[config.mk]
export PLATFORM = ihp-sg13g2
export DESIGN_NAME = ps2_host_tx
export DESIGN_NICKNAME = d
export VERILOG_FILES = /design/src/rtl/ps2_pkg.sv /design/src/rtl/ps2_line_sync.sv /design/src/rtl/ps2_host_tx.sv
export SDC_FILE = /design/constraint.sdc
export NUM_CORES = 1
export LEC_CHECK = 0
export BUFFER_PORTS_ARGS = -buffer_cell sg13g2_buf_4
export CORE_ASPECT_RATIO = 1.25
export CORE_MARGIN = 18
export CORE_UTILIZATION = 45
export DETAILED_ROUTE_END_ITERATION = 6
export HOLD_SLACK_MARGIN = 0.12
export MAX_ROUTING_LAYER = Metal4
export SYNTH_ARGS = -nofsm -noshare
export SYNTH_HDL_FRONTEND = slang
export SYNTH_SLANG_ARGS = --single-unit
export TNS_END_PERCENT = 30
[constraint.sdc]
create_clock -name clk50 -period 2.9 [get_ports clk50]
set_clock_uncertainty 0.1 [all_clocks]
set_input_delay 0.29 -clock clk50 [delete_from_list [all_inputs] [get_ports clk50]]
set_output_delay 0.29 -clock clk50 [all_outputs]
set_load 0.01 [all_outputs]
[src/rtl/ps2_pkg.sv]
// ps2_pkg: shared definitions for the PS/2 host transmitter and its line
// synchroniser. Holds the transmitter state encoding, common keyboard
// command bytes, device reply codes, frame bit-count limits and the parity
// helper used when a byte is latched for sending.
package ps2_pkg;

    // Transmitter state encoding
    typedef logic [2:0] tx_state_t;

    localparam tx_state_t ST_IDLE      = 3'd0;
    localparam tx_state_t ST_INHIBIT   = 3'd1;
    localparam tx_state_t ST_REQ       = 3'd2;
    localparam tx_state_t ST_DATA      = 3'd3;
    localparam tx_state_t ST_ACK       = 3'd4;
    localparam tx_state_t ST_WAIT_IDLE = 3'd5;
    localparam tx_state_t ST_FAIL      = 3'd6;

    // Host-to-keyboard command bytes
    localparam logic [7:0] CMD_SET_LEDS = 8'hED;
    localparam logic [7:0] CMD_ENABLE   = 8'hF4;
    localparam logic [7:0] CMD_RESET    = 8'hFF;
    localparam logic [7:0] CMD_RESEND   = 8'hFE;

    // Keyboard reply codes
    localparam logic [7:0] ACK_CODE = 8'hFA;
    localparam logic [7:0] BAT_OK   = 8'hAA;

    // Bit count after each device falling edge: fall 1 leaves 1, fall 9
    // (parity presented) leaves 9, fall 10 (stop) leaves 10, fall 11 (ACK) 11.
    localparam int unsigned BITCNT_W     = 4;
    localparam logic [3:0]  BITCNT_FIRST = 4'd1;
    localparam logic [3:0]  BITCNT_STOP  = 4'd9;
    localparam logic [3:0]  BITCNT_ACK   = 4'd10;
    localparam logic [3:0]  BITCNT_DONE  = 4'd11;

    // Odd parity: the 9-bit {parity, data} word always has an odd number of ones
    function automatic logic odd_parity(input logic [7:0] data);
        return ~^data;
    endfunction

endpackage

[src/rtl/ps2_line_sync.sv]
// ps2_line_sync: brings the asynchronous PS/2 clock and data pad levels into
// the system clock domain through two flops each, and produces a one-cycle
// pulse for every falling edge of the synchronised PS/2 clock. Shared by the
// PS/2 receiver and the host transmitter.
//   clk_i       system clock
//   rst_ni      asynchronous active-low reset (lines assumed idle high)
//   psclk_i     PS/2 clock pad level
//   psdata_i    PS/2 data pad level
//   clk_sync_o  synchronised PS/2 clock
//   data_sync_o synchronised PS/2 data
//   fall_o      one-cycle pulse per PS/2 clock falling edge
module ps2_line_sync (
    input  logic clk_i,
    input  logic rst_ni,
    input  logic psclk_i,
    input  logic psdata_i,
    output logic clk_sync_o,
    output logic data_sync_o,
    output logic fall_o
);

    logic [1:0] clk_ff_d, clk_ff_q;
    logic [1:0] data_ff_d, data_ff_q;
    logic       prev_clk_d, prev_clk_q;

    always_comb begin
        clk_ff_d   = {clk_ff_q[0], psclk_i};
        data_ff_d  = {data_ff_q[0], psdata_i};
        prev_clk_d = clk_ff_q[1];
    end

    // Reset to 1s so an idle bus does not produce a spurious edge at reset exit
    always_ff @(posedge clk_i or negedge rst_ni) begin
        if (!rst_ni) begin
            clk_ff_q   <= 2'b11;
            data_ff_q  <= 2'b11;
            prev_clk_q <= 1'b1;
        end else begin
            clk_ff_q   <= clk_ff_d;
            data_ff_q  <= data_ff_d;
            prev_clk_q <= prev_clk_d;
        end
    end

    assign clk_sync_o  = clk_ff_q[1];
    assign data_sync_o = data_ff_q[1];
    assign fall_o      = prev_clk_q & ~clk_ff_q[1];

endmodule

[src/rtl/ps2_host_tx.sv]
// ps2_host_tx: host-to-device PS/2 transmitter. Inhibits the bus, issues a
// request-to-send, then shifts start/data/parity/stop out on device clock
// falling edges and checks the device ACK. Lines are driven open-drain.
//   clk50       system clock
//   reset       asynchronous active-low reset
//   psclk       PS/2 clock pad level (async)
//   psdata      PS/2 data pad level (async)
//   psclk_low   1 = pull psclk low, 0 = release
//   psdata_low  1 = pull psdata low, 0 = release
//   tx_data     byte to send, sampled when tx_start is accepted
//   tx_start    one-cycle request, accepted only when idle
//   tx_busy     high from accept until the end of the transfer
//   tx_done     one-cycle pulse at the end of every transfer
//   tx_error    one-cycle pulse with tx_done on NACK or timeout
module ps2_host_tx #(
    parameter int unsigned INHIBIT_CYCLES     = 5000,
    parameter int unsigned FIRST_EDGE_TIMEOUT = 750000,
    parameter int unsigned BIT_TIMEOUT        = 10000,
    parameter int unsigned CNT_W              = 20
) (
    input  logic       clk50,
    input  logic       reset,
    input  logic       psclk,
    input  logic       psdata,
    output logic       psclk_low,
    output logic       psdata_low,
    input  logic [7:0] tx_data,
    input  logic       tx_start,
    output logic       tx_busy,
    output logic       tx_done,
    output logic       tx_error
);

    import ps2_pkg::*;

    // Timer value seen on the last cycle of each interval
    localparam logic [CNT_W-1:0] INHIBIT_LAST = CNT_W'(INHIBIT_CYCLES - 1);
    localparam logic [CNT_W-1:0] FIRST_LAST   = CNT_W'(FIRST_EDGE_TIMEOUT - 1);
    localparam logic [CNT_W-1:0] BIT_LAST     = CNT_W'(BIT_TIMEOUT - 1);
    localparam logic [CNT_W-1:0] TIMER_ONE    = CNT_W'(1);

    logic clk_sync, data_sync, fall;

    ps2_line_sync u_line_sync (
        .clk_i       (clk50),
        .rst_ni      (reset),
        .psclk_i     (psclk),
        .psdata_i    (psdata),
        .clk_sync_o  (clk_sync),
        .data_sync_o (data_sync),
        .fall_o      (fall)
    );

    tx_state_t           state_d, state_q;
    logic [CNT_W-1:0]    timer_d, timer_q, timer_inc;
    logic [BITCNT_W-1:0] bitcnt_d, bitcnt_q;
    logic [8:0]          shift_d, shift_q;
    logic                psclk_low_d, psclk_low_q;
    logic                psdata_low_d, psdata_low_q;
    logic                busy_d, busy_q;
    logic                done_d, done_q;
    logic                error_d, error_q;

    // Saturating increment so a stuck bus can never wrap the timer back into range
    assign timer_inc = (timer_q == {CNT_W{1'b1}}) ? timer_q : timer_q + TIMER_ONE;

    always_comb begin
        state_d      = state_q;
        timer_d      = timer_inc;
        bitcnt_d     = bitcnt_q;
        shift_d      = shift_q;
        psclk_low_d  = psclk_low_q;
        psdata_low_d = psdata_low_q;
        busy_d       = busy_q;
        done_d       = 1'b0;
        error_d      = 1'b0;

        unique case (state_q)
            ST_IDLE: begin
                timer_d      = '0;
                psclk_low_d  = 1'b0;
                psdata_low_d = 1'b0;
                if (tx_start) begin
                    shift_d     = {odd_parity(tx_data), tx_data};
                    bitcnt_d    = '0;
                    busy_d      = 1'b1;
                    psclk_low_d = 1'b1;
                    state_d     = ST_INHIBIT;
                end
            end
            ST_INHIBIT: begin
                if (timer_q >= INHIBIT_LAST) begin
                    // Start bit goes low in the same cycle the clock is released
                    timer_d      = '0;
                    psclk_low_d  = 1'b0;
                    psdata_low_d = 1'b1;
                    state_d      = ST_REQ;
                end
            end
            ST_REQ: begin
                if (fall) begin
                    psdata_low_d = ~shift_q[0];
                    shift_d      = {1'b0, shift_q[8:1]};
                    bitcnt_d     = BITCNT_FIRST;
                    timer_d      = '0;
                    state_d      = ST_DATA;
                end else if (timer_q >= FIRST_LAST) begin
                    state_d = ST_FAIL;
                end
            end
            ST_DATA: begin
                if (fall) begin
                    timer_d = '0;
                    if (bitcnt_q == BITCNT_STOP) begin
                        psdata_low_d = 1'b0;
                        bitcnt_d     = BITCNT_ACK;
                        state_d      = ST_ACK;
                    end else begin
                        psdata_low_d = ~shift_q[0];
                        shift_d      = {1'b0, shift_q[8:1]};
                        bitcnt_d     = bitcnt_q + 4'd1;
                    end
                end else if (timer_q >= BIT_LAST) begin
                    state_d = ST_FAIL;
                end
            end
            ST_ACK: begin
                if (fall) begin
                    timer_d  = '0;
                    bitcnt_d = BITCNT_DONE;
                    state_d  = data_sync ? ST_FAIL : ST_WAIT_IDLE;
                end else if (timer_q >= BIT_LAST) begin
                    state_d = ST_FAIL;
                end
            end
            ST_WAIT_IDLE: begin
                if (clk_sync && data_sync) begin
                    done_d   = 1'b1;
                    busy_d   = 1'b0;
                    bitcnt_d = '0;
                    timer_d  = '0;
                    state_d  = ST_IDLE;
                end else if (timer_q >= BIT_LAST) begin
                    state_d = ST_FAIL;
                end
            end
            ST_FAIL: begin
                done_d   = 1'b1;
                error_d  = 1'b1;
                busy_d   = 1'b0;
                bitcnt_d = '0;
                timer_d  = '0;
                state_d  = ST_IDLE;
            end
            default: begin
                busy_d  = 1'b0;
                timer_d = '0;
                state_d = ST_IDLE;
            end
        endcase

        // Any path into FAIL lets go of both lines immediately
        if (state_d == ST_FAIL) begin
            psclk_low_d  = 1'b0;
            psdata_low_d = 1'b0;
        end
    end

    always_ff @(posedge clk50 or negedge reset) begin
        if (!reset) begin
            state_q      <= ST_IDLE;
            timer_q      <= '0;
            bitcnt_q     <= '0;
            shift_q      <= '0;
            psclk_low_q  <= 1'b0;
            psdata_low_q <= 1'b0;
            busy_q       <= 1'b0;
            done_q       <= 1'b0;
            error_q      <= 1'b0;
        end else begin
            state_q      <= state_d;
            timer_q      <= timer_d;
            bitcnt_q     <= bitcnt_d;
            shift_q      <= shift_d;
            psclk_low_q  <= psclk_low_d;
            psdata_low_q <= psdata_low_d;
            busy_q       <= busy_d;
            done_q       <= done_d;
            error_q      <= error_d;
        end
    end

    assign psclk_low  = psclk_low_q;
    assign psdata_low = psdata_low_q;
    assign tx_busy    = busy_q;
    assign tx_done    = done_q;
    assign tx_error   = error_q;

endmodule

## Word level (Yosys, flattened, before mapping)

Cells that the tools add are included.

| word-level totals | value |
|---|---|
| input bits | 13 |
| output and inout port bits | 5 |
| flip-flop bits (word level) | 46 |
| word-level logic and storage cells | 97 |

| operators by class | value |
|---|---|
| magnitude comparators | 3 |
| equal/unequal tests | 18 |
| $add $sub $neg | 2 |
| reduce and logical (&&, ||, !) cells | 14 |
| multiplexer cells | 44 |
| bitwise logic cells | 4 |

Operator list:

| kind | number |
|---|---|
| $mux 20 | 4 |
| $pmux 20 s3 | 1 |
| $mux 9 | 4 |
| $mux 3 | 9 |
| $pmux 9 s3 | 1 |
| $mux 4 | 6 |
| $pmux 4 s6 | 1 |
| $add 20x1->20 const B | 1 |
| $eq 20x20->1 const B | 1 |
| $ge 20x13->1 const B | 1 |
| $ge 20x14->1 const B | 1 |
| $ge 20x20->1 const B | 1 |
| $pmux 3 s6 | 1 |
| $eq 3x3->1 const B | 4 |
| $mux 1 | 12 |
| $ne 2x2->1 const B | 6 |
| $ne 3x3->1 const B | 3 |
| $reduce_xnor 8->1 | 1 |
| $eq 3x2->1 const B | 2 |
| $reduce_and 6->1 | 1 |
| $reduce_bool 3->1 | 2 |
| $reduce_bool 6->1 | 1 |
| $reduce_and 5->1 | 1 |
| $reduce_bool 5->1 | 1 |
| 16 further kinds | 19 |

## Logic depth before layout (Yosys ltp)

Gate-level depths: netlist of the first run.

| depth | value |
|---|---|
| depth after elaboration | 7 |
| gate-level depth with buffers | 10 |
| depth with buffers taken out | 7 |

## Hierarchy

Synthesis of the first run repeated with hierarchy kept, for this count alone.

| second synthesis, totals | value |
|---|---|
| cell total of the unflattened synthesis | 272 |
| area, all modules | 4,648.3 um2 |

By module, submodules not included:

| module | area each (um2) | sequential area each (um2) | cells each | instances |
|---|---|---|---|---|
| ps2_host_tx | 4,368.9 | 2,008.5 | 262 | 1 |
| ps2_line_sync | 279.4 | 244.9 | 10 | 1 |

## Least setup slack after synthesis of the first run

No wires, ideal clock.

| path | value |
|---|---|
| kind | register to register |
| from | reg timer_q[3] |
| to | reg timer_q[10] |
| path slack | 1.326 ns |
| library setup time | 0.127 ns |
| required time | 2.673 ns |
| arrival time | 1.347 ns |
| cell stages (with the launch flop) | 10 |
| buffers on the path | 2 |
| clock period less this slack | 1.574 ns |
| cell sequence | dfrbpq_1 > nand4_1 > nor3_2 > nand2_2 > nor4_2 > and3_1 > nand3_1 > buf_4 > buf_16 > a21oi_2 |

| between the ends | value |
|---|---|
| word-level cells in the longest chain between the ends | 4 |
| elaborated cells between the ends (all ways) | 8 |
| those cells by class | add/sub: 1; order compare: 1; eq/ne: 1; mux: 5 |

RTL lines:

| what | line | text |
|---|---|---|
| start, declared | ps2_host_tx.sv:55 | `logic [CNT_W-1:0] timer_d, timer_q, timer_inc;` |
| start signal, assigned | ps2_host_tx.sv:182 | `timer_q <= timer_d;` |
| $add 20x1->20 / $eq 20x20->1 (equally long branches) | ps2_host_tx.sv:65 | `assign timer_inc = (timer_q == {CNT_W{1'b1}}) ? timer_q : timer_q + TIMER_ONE;` |
| $mux 20 | ps2_host_tx.sv:65 |  |
| $mux 20 (on tied branches) | -- |  |
| $pmux 20 s3 (*) | ps2_host_tx.sv:78 | `unique case (state_q)` |
| named net timer_d[10] | ps2_host_tx.sv:55 |  |

The timed path passes the listed nets; every way through them passes the cells marked *.
A chain may end at the register's enable or synchronous reset.

## Worst setup path in the final report of the first run

| path | value |
|---|---|
| from | reg timer_q[0] |
| to | reg timer_q[11] |

The elaborated chain is that of the path after synthesis.

==> results of run 1 <==
## registers in the layout, indices dropped and copies added, names as in the netlist
| signal | flops |
|---|---|
| bitcnt_q | 4 |
| psclk_low | 1 |
| psdata_low | 1 |
| shift_q | 9 |
| state_q | 3 |
| timer_q | 20 |
| tx_busy | 1 |
| tx_done | 1 |
| tx_error | 1 |
| u_line_sync.clk_ff_q | 2 |
| u_line_sync.data_ff_q | 2 |
| u_line_sync.prev_clk_q | 1 |
## kinds of logic (layout without fill, tap and decap cells)
family / count (synthesis) / after routing / synth area share (%)
buffers and inverters: 19 / 57 / 3.64
flip-flops: 46 / 46 / 49.7
AO/OA/AOI/OAI: 57 / 57 / 13.4
multiplexers: 17 / 17 / 6.84
XOR/XNOR: 18 / 18 / 5.76
AND/OR/NAND/NOR: 102 / 102 / 20.7
## metal layers
layer	vias to the layer above	part of all wire, %	track usage [%]	wire (µm)
Metal1	1031	-	-	-
Metal2	839	60	16.3	4180
Metal3	26	38	7.80	2670
Metal4	0	1.8	0	129
Metal5	-	0	-	0
## metrics by stage
| stage | power [mW] | area (µm²) | instances | setup WS (ns) | util, % |
|---|---|---|---|---|---|
| final | 1.14 | 4990 | 297 | 0.925 | 51.0 |
| after CTS | 1.14 | 4990 | 297 | 0.918 | 51.0 |
| after global routing | 1.18 | 4990 | 297 | 0.751 | 51.0 |
| after floorplan | 0.866 | 4540 | 259 | 1.33 | - |
| after global placement | 0.888 | 4780 | 282 | 1.00 | 48.9 |
| after detailed placement | 0.889 | 4780 | 282 | 0.937 | 48.9 |
## placed cells by master, fill, tap and decap left out, drive strengths merged, types with 4 or more instances in the layout
| cell | instances |
|---|---|
| dfrbpq | 46 |
| buf | 41 |
| a21oi | 30 |
| nand2 | 21 |
| o21ai | 17 |
| mux2 | 17 |
| nor3 | 16 |
| nor2 | 15 |
| nand3 | 14 |
| xnor2 | 14 |
| inv | 12 |
| and3 | 6 |
| nor2b | 6 |
| and2 | 5 |
| a21o | 5 |
| nand4 | 4 |
| nand2b | 4 |
| xor2 | 4 |
| dlygate4sd3 | 4 |
| nor4 | 4 |
## repair_timing
item	in CTS	in global routing
gates resized for setup	0	0
hold buffers	4	0
endpoints found under the hold margin	4	0
## cell type report
type / count / share of cell area, %
inverters: 10 / 1.09
repair buffers: 36 / 8.44
clock inverters: 2 / 0.218
clock buffers: 9 / 2.62
multi-input cells: 194 / 42.5
flip-flops and latches: 46 / 45.2
## power by group through the flow
| stage | registers (mW) | logic (mW) | clock network, mW |
|---|---|---|---|
| 2_1_floorplan | 0.852 | 0.0139 | 0 |
| 3_3_place_gp | 0.852 | 0.0360 | 0 |
| 3_5_place_dp | 0.852 | 0.0364 | 0 |
| 4_1_cts | 0.841 | 0.0400 | 0.262 |
| 5_1_grt | 0.840 | 0.0435 | 0.291 |
| 6_report | 0.842 | 0.0390 | 0.255 |
## path summary, 6_finish.rpt
check,start,to,slack [ns],cells past startpoint
worst max-delay path,timer_q[0],timer_q[11],0.92,8
worst min-delay path,u_line_sync.clk_ff_q[1],u_line_sync.prev_clk_q,0.15,0
worst max register to register,timer_q[0],timer_q[11],0.92,8
worst min register to register,u_line_sync.clk_ff_q[1],u_line_sync.prev_clk_q,0.15,0
max in group asynchronous,reset,u_line_sync.prev_clk_q,1.81,4
min in group asynchronous,reset,state_q[1],0.17,1
## critical path, stage by stage (launching register included)
cell and delay (ns):
dfrbpq_1 0.24, nand4_1 0.25, nor3_2 0.20, nand2_2 0.11, nor4_2 0.19, and3_1 0.20
nand3_1 0.22, buf_1 0.25, a21oi_2 0.09
==> impl_metrics.ini, run 1 <==
[outcome]
status = completed

[setup_path]
path_max_fanout = 8
crit_arrival_ns = 1.99
worstPathRequired_ns = 2.91
crit_path_end_kind = flip-flop
worstSetupPathType = reg -> reg
start_kind = flip-flop

[cells_and_area]
multiInputGateArea_um2 = 2120
final_layout_size_suffix_gt1_share_pct = 13.5
syn_to_final_growth_pct = 9.96
seq_area_um2 = 2250
fillers = 576
antennaDiodeCount = 0
fin_nets = 310

[drt]
via_count = 1896
vias_per_cell = 6.38
firstDrtPassIters = 4
drc = 0
ant_nets = 0
drt_iter0_drc = 86
drt_wl_total_um = 6980
wl_per_cell_um = 23.5

[clock_network]
cts_root_buf = buf_4
cts_setup_buffers = 0
cts-htree-levels = 3
cts_tree = built
clk_pin_slew_ns = 0.05
clockBufferDepth = 2
clk_latency_ns = 0.23
cts_sinks = 46
numCtsBuffers = 9

[die]
die_height_um = 148
placementRows = 29
core_um2 = 9790
die-width_um = 126
die_area_um2 = 18700
num_io_pins = 18
start_util_pct = 46.4
taps = 0

[sta]
tightest_slew_ns = 0.433
fin_crit_sh_pct = 68.1
drv_fanout = 0
fin_tns_setup_ns = 0
rsz0062_at_grt = no
hold_viol = 0
fmax_mhz = 506
holdWs_ns = 0.148
final.min_clock_period_ns = 1.98
drv_slew = 0
finalSetupViolCount = 0
slew_headroom_pct = 82.7

[power_and_ir_drop]
power_density_nw_per_um2 = 228
combPwrFrac_pct = 3.4
swShare_pct = 13.9
pwr-share-seq_pct = 74.1
power.share.clock_pct = 22.4
p_switching_mw = 0.158
intPower_mw = 0.977
total_leakage_power_nw = 321
peakVddDrop_uv = 1850

[run]
maxCapViolations = 0

[synth]
synth_top_area_cell = dfrbpq_1
ys_seq_area_share_pct = 49.7
yosys.cell_types.count = 32
synth_flop_cell = dfrbpq_1
synth_common_cells = 46 x dfrbpq_1, 20 x a21oi_1, 20 x nand2_1
ys_ff_latch = 46
synth.most_common_cell = dfrbpq_1
ys_top_cells_by_area = dfrbpq_1 50%, mux2_1 6.4%, xnor2_1 4.5%, a21oi_1 4.0%, o21ai_1 3.4%
netlist_instances = 259
yosysWarnings = 1
synth_nets = 272
syn-cell-area_um2 = 4540
synth_area_per_cell_um2 = 17.5
netlist.area_leader.share_pct = 49.7

[placement]
io_buffers = 17
dp.final_hpwl_um = 5310
gp_congestion = 0.550

[grt]
grt_pass1_wl_um = 11900
overflow = 0
grt_pass1_vias = 1987
grt_use_total_pct = 8.02
grt_max_degree = 9
antenna_found_initial = 0

[worst_hold_path]
min_path_type = reg -> reg
(Power assumes the default switching activity.)
==> inputs of run 2 (changes only) <==
--- a/config.mk
+++ b/config.mk
@@ -5,6 +5,7 @@
 export SDC_FILE = /design/constraint.sdc
 export NUM_CORES = 1
 export LEC_CHECK = 0
+export ABC_AREA = 1
 export BUFFER_PORTS_ARGS = -buffer_cell sg13g2_buf_4
 export CORE_ASPECT_RATIO = 1.25
 export CORE_MARGIN = 18
@@ -12,6 +13,7 @@
 export DETAILED_ROUTE_END_ITERATION = 6
 export HOLD_SLACK_MARGIN = 0.12
 export MAX_ROUTING_LAYER = Metal4
+export PLACE_DENSITY = 0.66
 export SYNTH_ARGS = -nofsm -noshare
 export SYNTH_HDL_FRONTEND = slang
 export SYNTH_SLANG_ARGS = --single-unit
==> constraint.sdc (replaced) <==
create_clock -name clk50 -period 1.69 [get_ports clk50]
set_clock_uncertainty 0.1 [all_clocks]
set_input_delay 0.169 -clock clk50 [delete_from_list [all_inputs] [get_ports clk50]]
set_output_delay 0.169 -clock clk50 [all_outputs]
set_load 0.01 [all_outputs]
==> impl_metrics.ini, run 2 <==
[die]
core_um2 = 9790
die_height_um = 148
die_area_um2 = 18700
taps = 0
placementRows = 29
die-width_um = 126
start_util_pct = 46.4
num_io_pins = 18

[synth]
synth_comb_area_leader = simple AND/OR/NAND/NOR gates
synth_area_per_cell_um2 = 15.1
synth.most_common_cell = dfrbpq_1
netlist.area_leader.share_pct = 49.6
yosysWarnings = 1
ys_seq_area_share_pct = 49.6
synth_simple_gate_area_share_pct = 24.1
yosys.cell_types.count = 23
ys_ff_latch = 46
synth_nets = 314
synthMuxAreaShare_pct = 0
syn-cell-area_um2 = 4540
synth_common_cells = 46 x dfrbpq_1, 45 x nand2_1, 33 x inv_1
ys_top_cells_by_area = dfrbpq_1 50%, nand2_1 7.2%, o21ai_1 5.8%, a21oi_1 4.8%, nor2_1 4.5%
synth_flop_cell = dfrbpq_1
synth_top_area_cell = dfrbpq_1
netlist_instances = 301
synth_xor_area_share_pct = 5.75
synth_compound_area_share_pct = 14.3

[clock_network]
numCtsBuffers = 9
cts_tree = built
cts_sinks = 46
clockBufferDepth = 2
clk_latency_ns = 0.23
cts-htree-levels = 3
cts_root_buf = buf_4
clk_pin_slew_ns = 0.05

[cells_and_area]
largest_reg_flops = 20
regMostFlops = timer_q
fillers = 579
final_layout_size_suffix_gt1_share_pct = 13.7
layout_commonest_cell = nand2_1
reg_top3 = timer_q x20, shift_q x9, bitcnt_q x4
fin_nets = 372
final_cell_mix = 45 x nand2_1, 44 x dfrbpq_1, 35 x inv_1
syn_to_final_growth_pct = 16.7
antennaDiodeCount = 0

[placement]
io_buffers = 17
dp.final_hpwl_um = 5400
gp_congestion = 0.577

[power_and_ir_drop]
power_density_nw_per_um2 = 379
total_leakage_power_nw = 302
peakVddDrop_uv = 2570
power_mw = 2.01

[sta]
fin_tns_setup_ns = 0
fmax_mhz = 665
final.min_clock_period_ns = 1.50
fin_crit_sh_pct = 89.0
drv_slew = 0
rsz0062_at_grt = no
tightest_slew_ns = 0.281
hold_viol = 0
slew_headroom_pct = 88.8
drv_fanout = 0
finalSetupViolCount = 0

[drt]
wl_per_cell_um = 19.5
wirelength_metal2_um = 4080
drc = 0
routed.top_layer = Metal4
via_count = 2087
wl_metal3_um = 2840
wl_metal4_um = 165
drt_iter0_drc = 91
drt_wl_total_um = 7090
vias_per_cell = 5.73
firstDrtPassIters = 4
ant_nets = 0

[grt]
grt_pass1_wl_um = 12300
grt_pass1_vias = 2166
overflow = 0
antenna_found_initial = 0
grt_use_total_pct = 8.18
grt_max_degree = 9

[setup_path]
path_max_fanout = 4
reg2reg_from = timer_q[0]
rr_worst_depth = 9
crit_path_end_kind = flip-flop
worstPathRequired_ns = 1.70
r2r_setup_slack_ns = 0.19
worstSetupPathType = reg -> reg
crit_arrival_ns = 1.51
start_kind = flip-flop
rr_endpoint = timer_q[13]

[worst_hold_path]
worstHoldEndpoint = u_line_sync.prev_clk_q
min_path_type = reg -> reg
whs_path_depth = 0
min_from = u_line_sync.clk_ff_q[1]

[run]
maxCapViolations = 0

[outcome]
status = completed
[run 2: stage by stage]
stage	utilization, %	cell area [µm²]	hold WS, ns	worst slack, ns	cells
final	54.2	5300	0.120	0.186	364
after global routing	54.2	5300	0.136	0.0125	364
after CTS	54.1	5290	0.122	0.152	364
after detailed placement	49.9	4880	0.0914	0.175	334
after global placement	49.9	4880	0.0900	0.185	334
after floorplan	-	4550	0.0836	-0.0348	301
[run 2: worst max-delay path by stage]
stage	from	endpoint	depth (start not counted)	slack, ns
6_report	timer_q[0]	timer_q[13]	9	0.19
5_1_grt	timer_q[0]	timer_q[5]	9	0.01
4_1_cts	timer_q[0]	timer_q[0]	9	0.15
3_5_place_dp	timer_q[0]	timer_q[0]	9	0.18
3_3_place_gp	timer_q[5]	timer_q[6]	9	0.19
2_1_floorplan	timer_q[0]	timer_q[10]	10	-0.03
[run 2: layer usage]
layer,track usage [%],vias to the layer above
Metal5,-,-
Metal3,7.84,29
Metal2,16.7,914
Metal1,-,1144
Metal4,0.129,0
[run 2: cell families after synthesis]
group | Yosys count
flops | 46
simple gates | 131
compound gates | 65
buf+inv | 41
xor+xnor | 18
[run 2: worst max-delay path, stage by stage (launching register included)]
cell	delay [ns]
dfrbpq_2	0.21
nand2_2	0.06
nor3_2	0.08
nand4_1	0.15
nor3_2	0.14
nand4_1	0.16
nor3_2	0.11
nand3_1	0.14
buf_1	0.17
a21oi_2	0.07
[run 2: cell type report]
type / instances / area [µm²] / area share, %
inverter: 33 / 180 / 3.39
timing repair buffer: 55 / 675 / 12.7
clock buffer: 14 / 167 / 3.15
sequential: 46 / 2260 / 42.6
multi-input combinational: 214 / 2010 / 38.0
clock inverter: 2 / 10.9 / 0.205
[run 2: timing repair]
item | in CTS | in global routing
hold buffers | 14 | 0
endpoints found under the setup margin | 0 | 12
gates resized for setup | 0 | 4
hold endpoints to repair | 17 | 0
setup buffers | 0 | 0
[run 2: power by group]
part           switching (mW)  total [mW]  internal (mW)
Combinational          0.0337      0.0804         0.0466
Sequential            0.00142        1.45           1.45
Clock                   0.247       0.480          0.233
Total                   0.283        2.01           1.73
==> inputs of run 3 (changes only) <==
--- a/config.mk
+++ b/config.mk
@@ -7,13 +7,15 @@
 export LEC_CHECK = 0
 export ABC_AREA = 1
 export BUFFER_PORTS_ARGS = -buffer_cell sg13g2_buf_4
+export CELL_PAD_IN_SITES_DETAIL_PLACEMENT = 1
+export CELL_PAD_IN_SITES_GLOBAL_PLACEMENT = 1
 export CORE_ASPECT_RATIO = 1.25
 export CORE_MARGIN = 18
-export CORE_UTILIZATION = 45
+export CORE_UTILIZATION = 48
 export DETAILED_ROUTE_END_ITERATION = 6
 export HOLD_SLACK_MARGIN = 0.12
 export MAX_ROUTING_LAYER = Metal4
-export PLACE_DENSITY = 0.66
+export PLACE_DENSITY_LB_ADDON = 0.1
 export SYNTH_ARGS = -nofsm -noshare
 export SYNTH_HDL_FRONTEND = slang
 export SYNTH_SLANG_ARGS = --single-unit
==> constraint.sdc (replaced) <==
create_clock -name clk50 -period 1.4 [get_ports clk50]
set_clock_uncertainty 0.1 [all_clocks]
set_input_delay 0.14 -clock clk50 [delete_from_list [all_inputs] [get_ports clk50]]
set_output_delay 0.14 -clock clk50 [all_outputs]
set_load 0.01 [all_outputs]
==> impl_metrics.ini, run 3 (same netlist as run 2, synthesis figures left out) <==
[outcome]
status = finished, violations left
violations = setup timing

[placement]
io_buffers = 17
place_area_um2 = 5320
dp.final_hpwl_um = 7150
gp_congestion = 0.577
post-place-cells = 387

[sta]
drv_fanout = 0
holdWs_ns = 0.124
fin_ws_ns = -0.100
final.min_clock_period_ns = 1.50
fin_crit_sh_pct = 107
slew_headroom_pct = 90.9
finalSetupViolCount = 22
fmax_mhz = 666
drv_slew = 0
tightest_slew_ns = 0.228
rsz0062_at_grt = yes
hold_viol = 0

[setup_path]
crit_path_end_kind = flip-flop
endpoint = timer_q[8]
r2r_setup_slack_ns = -0.10
rr_endpoint = timer_q[8]
rr_worst_depth = 11
path_max_fanout = 8
worstSetupStartpoint = timer_q[1]
worstSetupPathType = reg -> reg
reg2reg_from = timer_q[1]
crit_arrival_ns = 1.51
start_kind = flip-flop
worstPathRequired_ns = 1.41

[clock_network]
cts_root_buf = buf_4
clockBufferDepth = 2
cts_tree = built
numCtsBuffers = 9
cts_sinks = 46
clk_pin_slew_ns = 0.05
clk_latency_ns = 0.23
cts-htree-levels = 3

[drt]
ant_nets = 0
via_count = 2349
wl_metal4_um = 82
vias_per_cell = 5.59
drc = 0
wirelength_metal2_um = 5890
firstDrtPassIters = 4
drt_wl_total_um = 9540
drt_iter0_drc = 148
wl_metal3_um = 3570
wl_per_cell_um = 22.7

[worst_hold_path]
min_path_type = reg -> reg

[power_and_ir_drop]
power.share.clock_pct = 23.4
total_leakage_power_nw = 195
peakVddDrop_uv = 3090
power_density_nw_per_um2 = 412
combPwrFrac_pct = 4.2
p_switching_mw = 0.339
pwr-share-seq_pct = 72.4
intPower_mw = 2.08
swShare_pct = 14.0

[cells_and_area]
regMostFlops = timer_q
reg_top3 = timer_q x20, shift_q x9, bitcnt_q x4
largest_reg_flops = 20
layout.cells.non_filler = 420
syn_to_final_growth_pct = 29.4
antennaDiodeCount = 0
final_cell_mix = 68 x buf_1, 42 x nand2_1, 41 x dfrbpq_1
final_layout_size_suffix_gt1_share_pct = 19.5
fin_nets = 429
design_area_um2 = 5880
layout_commonest_cell = buf_1
fillers = 613

[grt]
grt_use_total_pct = 10.9
overflow = 0
grt_max_degree = 9
grt_pass1_wl_um = 16000
antenna_found_initial = 0
grt_pass1_vias = 2612

[die]
num_io_pins = 18
placementRows = 28
die_area_um2 = 17800
die_height_um = 145
start_util_pct = 49.7
core_um2 = 9140
die-width_um = 123
taps = 0

[run]
maxCapViolations = 0
[run 3: cell types whose count changed in the layout (fill, tap and decap cells not counted), moves of 4 or more]
| cell | delta |
|---|---|
| buf_4 | +4 |
| a21oi_1 | -7 |
| a21oi_2 | +7 |
| buf_2 | +6 |
| buf_1 | +45 |
[run 3: metrics by stage]
stage	setup slack [ns]	TNS, ns	total power, mW	util, %
finish	-0.100	-1.79	2.42	64.3
global route	-0.228	-4.58	2.49	64.3
CTS	-0.0693	-1.09	2.43	62.9
detailed placement	-0.0671	-0.996	1.85	58.1
global placement	-0.0305	-0.0537	1.85	58.1
floorplan	-0.325	-5.37	1.80	-
[run 3: worst max-delay path: stages, from the launching register on]
cell and delay [ns]:
dfrbpq_2 0.20, nand2_2 0.06, nor3_2 0.10, nand4_1 0.17, nor3_2 0.11, nand4_1 0.10
buf_2 0.10, nor3_2 0.08, nand3_1 0.09, buf_4 0.11, buf_16 0.08, a21oi_2 0.06
[run 3: what timing repair did]
action                                  4_1_cts  5_1_grt
hold buffers                                 14        0
gates resized for setup                       5       25
setup buffers                                 3        1
pin swaps                                     0        1
endpoints found under the hold margin        15        0
endpoints found under the setup margin       20       33
[run 3: worst min-delay path by stage]
stage,slack (ns),end,start,depth (start not counted)
final,0.12,u_line_sync.prev_clk_q,u_line_sync.clk_ff_q[1],0
after global routing,0.13,u_line_sync.prev_clk_q,u_line_sync.clk_ff_q[1],0
after CTS,0.13,u_line_sync.prev_clk_q,u_line_sync.clk_ff_q[1],0
after detailed placement,0.09,u_line_sync.data_ff_q[1],u_line_sync.data_ff_q[0],0
after global placement,0.08,u_line_sync.data_ff_q[1],u_line_sync.data_ff_q[0],0
after floorplan,0.08,u_line_sync.clk_ff_q[1],u_line_sync.clk_ff_q[0],0
[run 3: area by class of cell]
type / instances / area (µm²) / area share [%]
repair buffers: 112 / 1170 / 19.9
clock inverters: 2 / 10.9 / 0.185
flip-flops and latches: 46 / 2260 / 38.5
inverters: 33 / 183 / 3.12
clock buffers: 13 / 160 / 2.72
multi-input cells: 214 / 2090 / 35.6
[run 3: metal layers]
metal	vias to the layer above	part of all wire [%]	global-route usage [%]
Metal1	1256	-	-
Metal2	1070	62	22.2
Metal3	23	37	10.5
Metal4	0	0.86	0.104
Metal5	-	0	-
[run 3: power groups by stage]
| stage | logic [mW] | registers (mW) | clock network [mW] |
|---|---|---|---|
| finish | 0.101 | 1.75 | 0.566 |
| floorplan | 0.0258 | 1.78 | 0 |
| global route | 0.111 | 1.75 | 0.633 |
| global placement | 0.0742 | 1.78 | 0 |
| detailed placement | 0.0756 | 1.78 | 0 |
| CTS | 0.0998 | 1.75 | 0.583 |
